`src/rtl/sc_stream_decoder.sv`:
```
// Serial unipolar stochastic-to-binary converter: counts the ones in a stream of 2^LOG2_N
// accepted bits and presents the count and a saturated fixed-point probability.
module sc_stream_decoder #(
    parameter int LOG2_N = 14,
    parameter int FRAC_W = 8
) (
    input  logic              clk,
    input  logic              rst,
    input  logic              start,
    input  logic              bit_in,
    input  logic              bit_valid,
    output logic              bit_ready,
    output logic              busy,
    output logic [LOG2_N:0]   ones_count,
    output logic [FRAC_W-1:0] prob_q,
    output logic              result_valid,
    input  logic              result_ready
);

    typedef enum logic [1:0] {
        ST_IDLE,
        ST_ACCUM,
        ST_DONE
    } state_t;

    // The bit counter is all ones exactly when the N-th bit is being accepted.
    localparam logic [LOG2_N-1:0] CNT_LAST = '1;

    state_t              state_q, state_d;
    logic [LOG2_N-1:0]   cnt_q, cnt_d;
    logic [LOG2_N:0]     acc_q, acc_d;
    logic [LOG2_N:0]     ones_q, ones_d;
    logic [FRAC_W-1:0]   prob_q_q, prob_q_d;
    logic [LOG2_N:0]     acc_next;

    // A count of exactly N is the only value with the top bit set; it saturates to all ones.
    function automatic logic [FRAC_W-1:0] sat_quantize(input logic [LOG2_N:0] cnt);
        if (cnt[LOG2_N]) begin
            sat_quantize = '1;
        end else begin
            sat_quantize = cnt[LOG2_N-1 -: FRAC_W];
        end
    endfunction

    assign acc_next = acc_q + (LOG2_N+1)'(bit_in);

    always_comb begin
        state_d  = state_q;
        cnt_d    = cnt_q;
        acc_d    = acc_q;
        ones_d   = ones_q;
        prob_q_d = prob_q_q;
        case (state_q)
            ST_IDLE: begin
                if (start) begin
                    state_d = ST_ACCUM;
                    cnt_d   = '0;
                    acc_d   = '0;
                end
            end
            ST_ACCUM: begin
                if (bit_valid) begin
                    acc_d = acc_next;
                    cnt_d = cnt_q + LOG2_N'(1);
                    if (cnt_q == CNT_LAST) begin
                        state_d  = ST_DONE;
                        ones_d   = acc_next;
                        prob_q_d = sat_quantize(acc_next);
                    end
                end
            end
            ST_DONE: begin
                if (result_ready) begin
                    if (start) begin
                        state_d = ST_ACCUM;
                        cnt_d   = '0;
                        acc_d   = '0;
                    end else begin
                        state_d = ST_IDLE;
                    end
                end
            end
            default: begin
                state_d = ST_IDLE;
            end
        endcase
    end

    always_ff @(posedge clk) begin
        if (rst) begin
            state_q  <= ST_IDLE;
            cnt_q    <= '0;
            acc_q    <= '0;
            ones_q   <= '0;
            prob_q_q <= '0;
        end else begin
            state_q  <= state_d;
            cnt_q    <= cnt_d;
            acc_q    <= acc_d;
            ones_q   <= ones_d;
            prob_q_q <= prob_q_d;
        end
    end

    assign busy         = (state_q == ST_ACCUM);
    assign bit_ready    = (state_q == ST_ACCUM);
    assign result_valid = (state_q == ST_DONE);
    assign ones_count   = ones_q;
    assign prob_q       = prob_q_q;

endmodule

```
`config.mk`:
```
export PLATFORM = ihp-sg13g2
export DESIGN_NAME = sc_stream_decoder
export DESIGN_NICKNAME = d
export VERILOG_FILES = /design/src/rtl/sc_stream_decoder.sv
export SDC_FILE = /design/constraint.sdc
export NUM_CORES = 1
export LEC_CHECK = 0
export ABC_AREA = 1
export BUFFER_PORTS_ARGS = -buffer_cell sg13g2_buf_2
export CAP_MARGIN = 20
export CELL_PAD_IN_SITES_DETAIL_PLACEMENT = 2
export CELL_PAD_IN_SITES_GLOBAL_PLACEMENT = 2
export CORE_MARGIN = 25
export CORE_UTILIZATION = 25
export DETAILED_ROUTE_END_ITERATION = 16
export GPL_TIMING_DRIVEN = 0
export PLACE_DENSITY_LB_ADDON = 0.1
export SYNTH_ARGS = -nofsm -noshare
export SYNTH_HDL_FRONTEND = slang
export SYNTH_SLANG_ARGS = --single-unit
```
`constraint.sdc`:
```
create_clock -name clk -period 1.8 [get_ports clk]
set_input_delay 0 -clock clk [delete_from_list [all_inputs] [get_ports clk]]
set_output_delay 0 -clock clk [all_outputs]
set_load 0.01 [all_outputs]
```
==> results of run 1 <==
==> cell families (layout without fill, tap and decap cells) <==
family,Yosys count,after routing
AND/OR/NAND/NOR,115,115
AO/OA/AOI/OAI,80,80
flip-flops,54,54
buffers and inverters,47,135
XOR/XNOR,7,7
other,1,54
==> metal layers <==
| layer | wire length (um) | share of wire | vias to the layer above | global-route usage |
|---|---|---|---|---|
| Metal3 | 5280 | 0.45 | 2 | 0.07416 |
| Metal2 | 6369 | 0.55 | 1003 | 0.1075 |
| Metal1 | - | - | 1295 | - |
| Metal5 | 0 | 0 | - | 0 |
| Metal4 | 15 | 0.0013 | 0 | 0 |
==> worst min-delay path, cell delays in order <==
cell	delay, ps
buf_2	60
nand2_1	30
inv_1	50
nor2_2	50
nor3_1	40
==> cell usage after synthesis (all sizes together) <==
master,n,area [um2]
nand3b,2,25.40
a221oi,4,58.06
nor3,14,148.8
nor2,31,228.6
a21o,2,25.40
dfrbpq,54,2645
nand4,5,54.43
xnor2,4,58.06
buf,15,188.7
tiehi,1,7.258
nand3,10,90.72
inv,32,174.2
and3,1,12.70
nand2,39,290.3
nor2b,9,88.91
nand2b,4,36.29
a22oi,6,65.09
o21ai,13,117.9
xor2,3,43.55
a21oi,55,499.0
==> power by group through the flow <==
| stage | sequential [mW] | clock (mW) | combinational (mW) |
|---|---|---|---|
| floorplan | 1.66 | 0 | 0.112 |
| global placement | 1.66 | 0 | 0.175 |
| detailed placement | 1.66 | 0 | 0.195 |
| CTS | 1.64 | 0.708 | 0.198 |
| global route | 1.64 | 0.758 | 0.234 |
| finish | 1.64 | 0.680 | 0.199 |
==> registers in the layout, indices dropped and copies added (netlist names) <==
name        flops
state_q         2
prob_q          8
acc_q          15
ones_count     15
cnt_q          14
==> timing repair <==
item / CTS / global route
pin swaps: 12 / 19
gates resized for setup: 13 / 46
hold buffers: 1 / 0
setup endpoints to repair: 39 / 41
setup buffers: 19 / 11
gates cloned: 0 / 0
hold endpoints to repair: 2 / 0
==> final timing paths <==
| path | from | to | slack (ps) | depth (start not counted) |
|---|---|---|---|---|
| worst max-delay path | cnt_q[0]$_SDFFE_PP0P_ | ones_count[5]$_SDFFE_PP0P_ | 120 | 13 |
| worst min register to register | ones_count[3]$_SDFFE_PP0P_ | ones_count[3]$_SDFFE_PP0P_ | 280 | 2 |
| worst min-delay path | start | state_q[0]$_SDFFE_PP0P_ | 80 | 5 |
| worst max register to register | cnt_q[0]$_SDFFE_PP0P_ | ones_count[5]$_SDFFE_PP0P_ | 120 | 13 |
==> through the flow <==
stage                     setup TNS (ps)  hold slack, ps  std cells
final                                  0           84.70        445
after floorplan                        0           134.6        357
after detailed placement          -13880           125.6        403
after global routing               -1160           96.92        445
after CTS                              0           88.32        434
after global placement             -8044           159.4        387
==> layout make-up <==
cell class	count	share of cell area
Timing Repair Buffer	77	0.1242
Clock inverter	2	0.001694
Tie cell	54	0.06098
Inverter	32	0.02710
Buffer	15	0.03275
Multi-Input combinational cell	202	0.3077
Sequential cell	54	0.4125
Clock buffer	9	0.03303
==> layout by cell type (no fill, tap or decap), types with 6 or more instances in the layout <==
master / n
nand2_1: 33
o21ai_1: 13
nor2_2: 10
tiehi: 54
inv_1: 34
a22oi_1: 6
a21oi_2: 12
buf_8: 17
a21oi_1: 43
buf_2: 36
dfrbpq_1: 51
nor3_1: 9
buf_1: 41
nand3_1: 10
nand2_2: 6
nor2_1: 21
==> run_results.csv, run 1 <==
group,metric,value,unit
sta,rsz0062_at_grt,"true",
cells_and_area,fill_cells,1340,
synth,synth.avg_cell_area,15.98,um2
grt,antenna_found_initial,0,
worst_setup_path,critical_path.max_stage_delay,200,ps
worst_setup_path,crit_fanout,8,
worst_setup_path,worstPathBufferInverterCount,4,
drt,drt-total-wl,11660,um
sta,drv_fanout,0,
worst_setup_path,startpoint_type,"register",
synth,synth.distinct_cells,26,
grt,grtUsageTotal,0.04456,
clocking,worstSkewPairLatency,180,ps
drt,wire_per_inst,26.21,um
placed_design,dp.final_hpwl,8827,um
power_and_ir_drop,switchingPower,0.4522,mW
worst_setup_path,path_cells,"nand3_1 > nor2b_2 > nand4_1 > nor3_2 > nand4_1 > buf_4 > nor3_2 > nand2_2 > buf_8 > buf_16 > buf_16 > o21ai_1 > a21oi_1",
worst_setup_path,required,1860,ps
cells_and_area,antenna_cells,0,
drt,vias_per_cell,5.169,
sta,skew,3.501,ps
power_and_ir_drop,p_leak,789.4,nW
clocking,cts_max_path_buffers,2,
power_and_ir_drop,total_power,2.523,mW
worst_setup_path,crit_path_end_kind,"register",
cells_and_area,seqCellArea,2651,um2
worst_setup_path,arrival,1740,ps
grt,overflow,0,
grt,grt_pass1_wl,17910,um
synth,yosys.area_share.xor_xnor,0.02091,
floorplan,die_area,35880,um2
synth,yosys.area_share.simple,0.2009,
power_and_ir_drop,pwr-share-clk,0.270,
cells_and_area,area_delta_synth_final,32.26,%
synth,synth_comb_area_leader,"simple AND/OR/NAND/NOR gates",
cells_and_area,postLayoutCoreUtil,0.3404,
cells_and_area,drive_gt1_frac,0.2225,
min_path,hold_path_class,"in -> reg",
worst_setup_path,worstSetupPathType,"reg -> reg",
floorplan,nWellTaps,0,
drt,drt_iter0_drc,63,
drt,first_pass_iters,4,
drt,antenna_left,0,
power_and_ir_drop,netSwitchingFraction,0.1792,
placed_design,placed_cell_area,5632,um2
power_and_ir_drop,irDropWorstVdd,11.49,mV
clocking,cts_tree,"done",
clocking,cts_buffers,9,
sta,relSlewSlack,0.8888,
placed_design,gp_congestion,0.4744,
placed_design,preCtsSetupSlack,-656.0,ps
floorplan,dieHeight,189.4,um
power_and_ir_drop,sequentialPowerShare,0.651,
drt,drc,0,
sta,maxSlewViolCount,0,
synth,synth-compound-area-share,0.1575,
synth,synthMuxAreaShare,0,
synth,ys_ff_latch,54,
drt,vias,2300,
power_and_ir_drop,internal-power,2.070,mW
synth,synth_cells,304,
clocking,htreeDepth,3,
sta,setup_viol,0,
sta,fin_crit_sh,0.9334,
floorplan,core_area,18880,um2
power_and_ir_drop,p_comb_frac,0.079,
clocking,cts_root_buffer,"buf_8",
worst_setup_path,cp_slowest_cell,"dfrbpq_2",
outcome,status,"complete, no violations",
job,cap_viol_max_count,0,
power_and_ir_drop,p_per_area,392.6,nW/um2
clocking,clkSinkCount,54,
floorplan,rows,36,
grt,grt_pass1_vias,2522,
sta,layout_min_cycle_time,1680,ps
sta,fmax,595.2,MHz
floorplan,io_pins,32,
synth,syn-cell-area,4859,um2
worst_setup_path,critical_path.top_delay_family,"simple AND/OR/NAND/NOR gates",
floorplan,die_w,189.4,um
synth,yosysWarnings,1,
cells_and_area,multiInputGateArea,1978,um2
cells_and_area,stdcell_area,6427,um2
grt,grt_max_degree,9,
sta,finalHoldViolations,0,
placed_design,io_buffer_count,30,
sta,worst_pin_slew,278.9,ps
floorplan,start_util,0.2574,
synth,yosysSeqAreaShare,0.5445,
cells_and_area,layout.nets,451,
sta,worst_slack,119.9,ps
clocking,cts.reportedPaths.clkPinSlew,30,ps
No activity file was read; power rests on OpenSTA's default activity.
==> run 2, diff against run 1 <==
- clock period: 1.8 -> 1.6 ns (I/O delays scaled with it)
==> run 2 against run 1 <==
The flow now finishes with violations (negative setup slack). Maximum frequency is 3.8% lower. Sequential power is 13% higher. Setup slack worse by 270 ps. Total power is 13% higher. Critical path depth is 2 higher. Sequential share of layout area is 2.5 points lower. Critical path type unchanged. Largest cell class unchanged. Largest power group unchanged. Highest routed layer unchanged.
==> run_results.csv, run 2 (same netlist as run 1, synthesis figures left out) <==
group,metric,value,unit
placed_design,io_buffer_count,30,
worst_setup_path,arrival,1800,ps
job,cap_viol_max_count,0,
grt,grt_pass1_wl,19580,um
clocking,htreeDepth,3,
clocking,cts_tree,"done",
sta,worst_slack,-145.7,ps
cells_and_area,layout_common_cells,"buf_1 (60), tiehi (54), dfrbpq_1 (49), buf_2 (42), a21oi_1 (36)",
sta,relSlewSlack,0.8821,
power_and_ir_drop,netSwitchingFraction,0.1820,
placed_design,dp.final_hpwl,8941,um
power_and_ir_drop,switchingPower,0.5203,mW
grt,grt_max_degree,9,
sta,drv_fanout,0,
sta,setup_viol,25,
clocking,cts_buffers,9,
cells_and_area,area_delta_synth_final,40.85,%
clocking,cts_root_buffer,"buf_8",
clocking,cts.reportedPaths.clkPinSlew,30,ps
drt,drc,0,
drt,wire_per_inst,26.51,um
power_and_ir_drop,p_leak,765.9,nW
sta,fmax,572.8,MHz
grt,grt_pass1_vias,2792,
worst_setup_path,critical_path.max_stage_delay,190,ps
sta,fin_crit_sh,1.091,
clocking,cts_max_path_buffers,2,
floorplan,rows,36,
sta,maxSlewViolCount,0,
worst_setup_path,path_cells,"nand3_1 > buf_1 > nor2b_2 > nand4_1 > nor3_2 > nand4_1 > buf_2 > buf_8 > nor2_2 > nand2_2 > nor2b_2 > nand3_1 > buf_4 > buf_16 > a21oi_2",
floorplan,io_pins,32,
cells_and_area,stdcell_area,6844,um2
power_and_ir_drop,p_per_area,417.8,nW/um2
sta,finalHoldViolations,0,
min_path,hold_path_class,"in -> reg",
sta,rsz0062_at_grt,"true",
sta,layout_min_cycle_time,1746,ps
placed_design,gp_congestion,0.4755,
power_and_ir_drop,total_power,2.859,mW
grt,antenna_found_initial,0,
power_and_ir_drop,sequentialPowerShare,0.646,
drt,antenna_left,0,
sta,skew,4.074,ps
drt,vias_per_cell,5.164,
cells_and_area,drive_gt1_frac,0.2589,
power_and_ir_drop,internal-power,2.338,mW
outcome,violations,"negative setup slack",
floorplan,core_area,18880,um2
grt,overflow,0,
worst_setup_path,r2r_setup_slack,-150,ps
clocking,worstSkewPairLatency,180,ps
cells_and_area,final_common_cell,"buf_1",
worst_setup_path,required,1650,ps
drt,vias,2453,
floorplan,nWellTaps,0,
power_and_ir_drop,p_comb_frac,0.087,
cells_and_area,layout.nets,481,
floorplan,die_w,189.4,um
worst_setup_path,crit_fanout,8,
worst_setup_path,startpoint_type,"register",
sta,worst_pin_slew,295.5,ps
power_and_ir_drop,irDropWorstVdd,7.781,mV
drt,drt-total-wl,12590,um
drt,first_pass_iters,4,
outcome,status,"complete, but fails checks",
floorplan,die_area,35880,um2
drt,drt_iter0_drc,66,
floorplan,start_util,0.2574,
clocking,clkSinkCount,54,
floorplan,dieHeight,189.4,um
worst_setup_path,cp_slowest_cell,"dfrbpq_2",
placed_design,placed_cell_area,5641,um2
cells_and_area,antenna_cells,0,
grt,grtUsageTotal,0.04879,
worst_setup_path,worstSetupPathType,"reg -> reg",
power_and_ir_drop,pwr-share-clk,0.267,
worst_setup_path,crit_path_end_kind,"register",
-- run 2: changes by cell type in the layout (fill, tap and decap cells not counted), sizes merged --
cell	delta
buf	+30
-- run 2: what timing repair did --
item | CTS | global route
endpoints found under the setup margin | 48 | 46
hold buffers | 1 | 0
pin swaps | 21 | 24
hold endpoints to repair | 2 | 0
setup buffers | 61 | 17
resized for setup | 50 | 37
-- run 2: area by class of cell --
type,instances,area (um2)
inverter,32,181.4
clock inverter,2,10.89
tie,54,391.9
timing repair buffer,107,1123
multi-input combinational,202,2027
buffer,15,243.1
sequential,54,2654
clock buffer,9,212.3
fill,1335,12030
-- run 2: per-stage QoR --
step                TNS, ps  std cells  worst slack (ps)    util  hold WS, ps
floorplan            -260.8        357            -21.10       -        134.6
global placement     -13730        387            -529.5  0.2927        160.8
detailed placement   -21280        403            -830.4  0.2988        126.9
CTS                   -3065        469            -141.0  0.3477        72.93
global route          -7007        475            -324.0  0.3626        97.52
finish                -2582        475            -145.7  0.3626        85.22
-- run 2: critical path: cells and delay by family, from the launching register on --
kind            cells  cell delay (ps)
flops               1              190
buf+inv             5              480
simple gates        9              860
compound gates      1               60
-- run 2: power by group through the flow --
stage / registers (mW) / logic, mW / clock network (mW)
after floorplan: 1.87 / 0.127 / 0
after global placement: 1.87 / 0.197 / 0
after detailed placement: 1.87 / 0.219 / 0
after CTS: 1.85 / 0.233 / 0.796
after global routing: 1.85 / 0.286 / 0.854
final: 1.85 / 0.249 / 0.762
-- run 2: worst paths after layout --
kind | from | endpoint | depth (start not counted)
setup / recovery | cnt_q[1]$_SDFFE_PP0P_ | prob_q[6]$_SDFFE_PP0P_ | 15
hold reg to reg | ones_count[2]$_SDFFE_PP0P_ | ones_count[2]$_SDFFE_PP0P_ | 2
hold / removal | start | state_q[0]$_SDFFE_PP0P_ | 5
setup reg to reg | cnt_q[1]$_SDFFE_PP0P_ | prob_q[6]$_SDFFE_PP0P_ | 15
-- run 2: layer usage --
metal   track usage  vias up  wire length (um)  share of wire
Metal4            0        0                53         0.0042
Metal5            0        -                 0              0
Metal1            -     1355                 -              -
Metal2       0.1248     1092              7062           0.56
Metal3      0.07570        6              5476           0.43
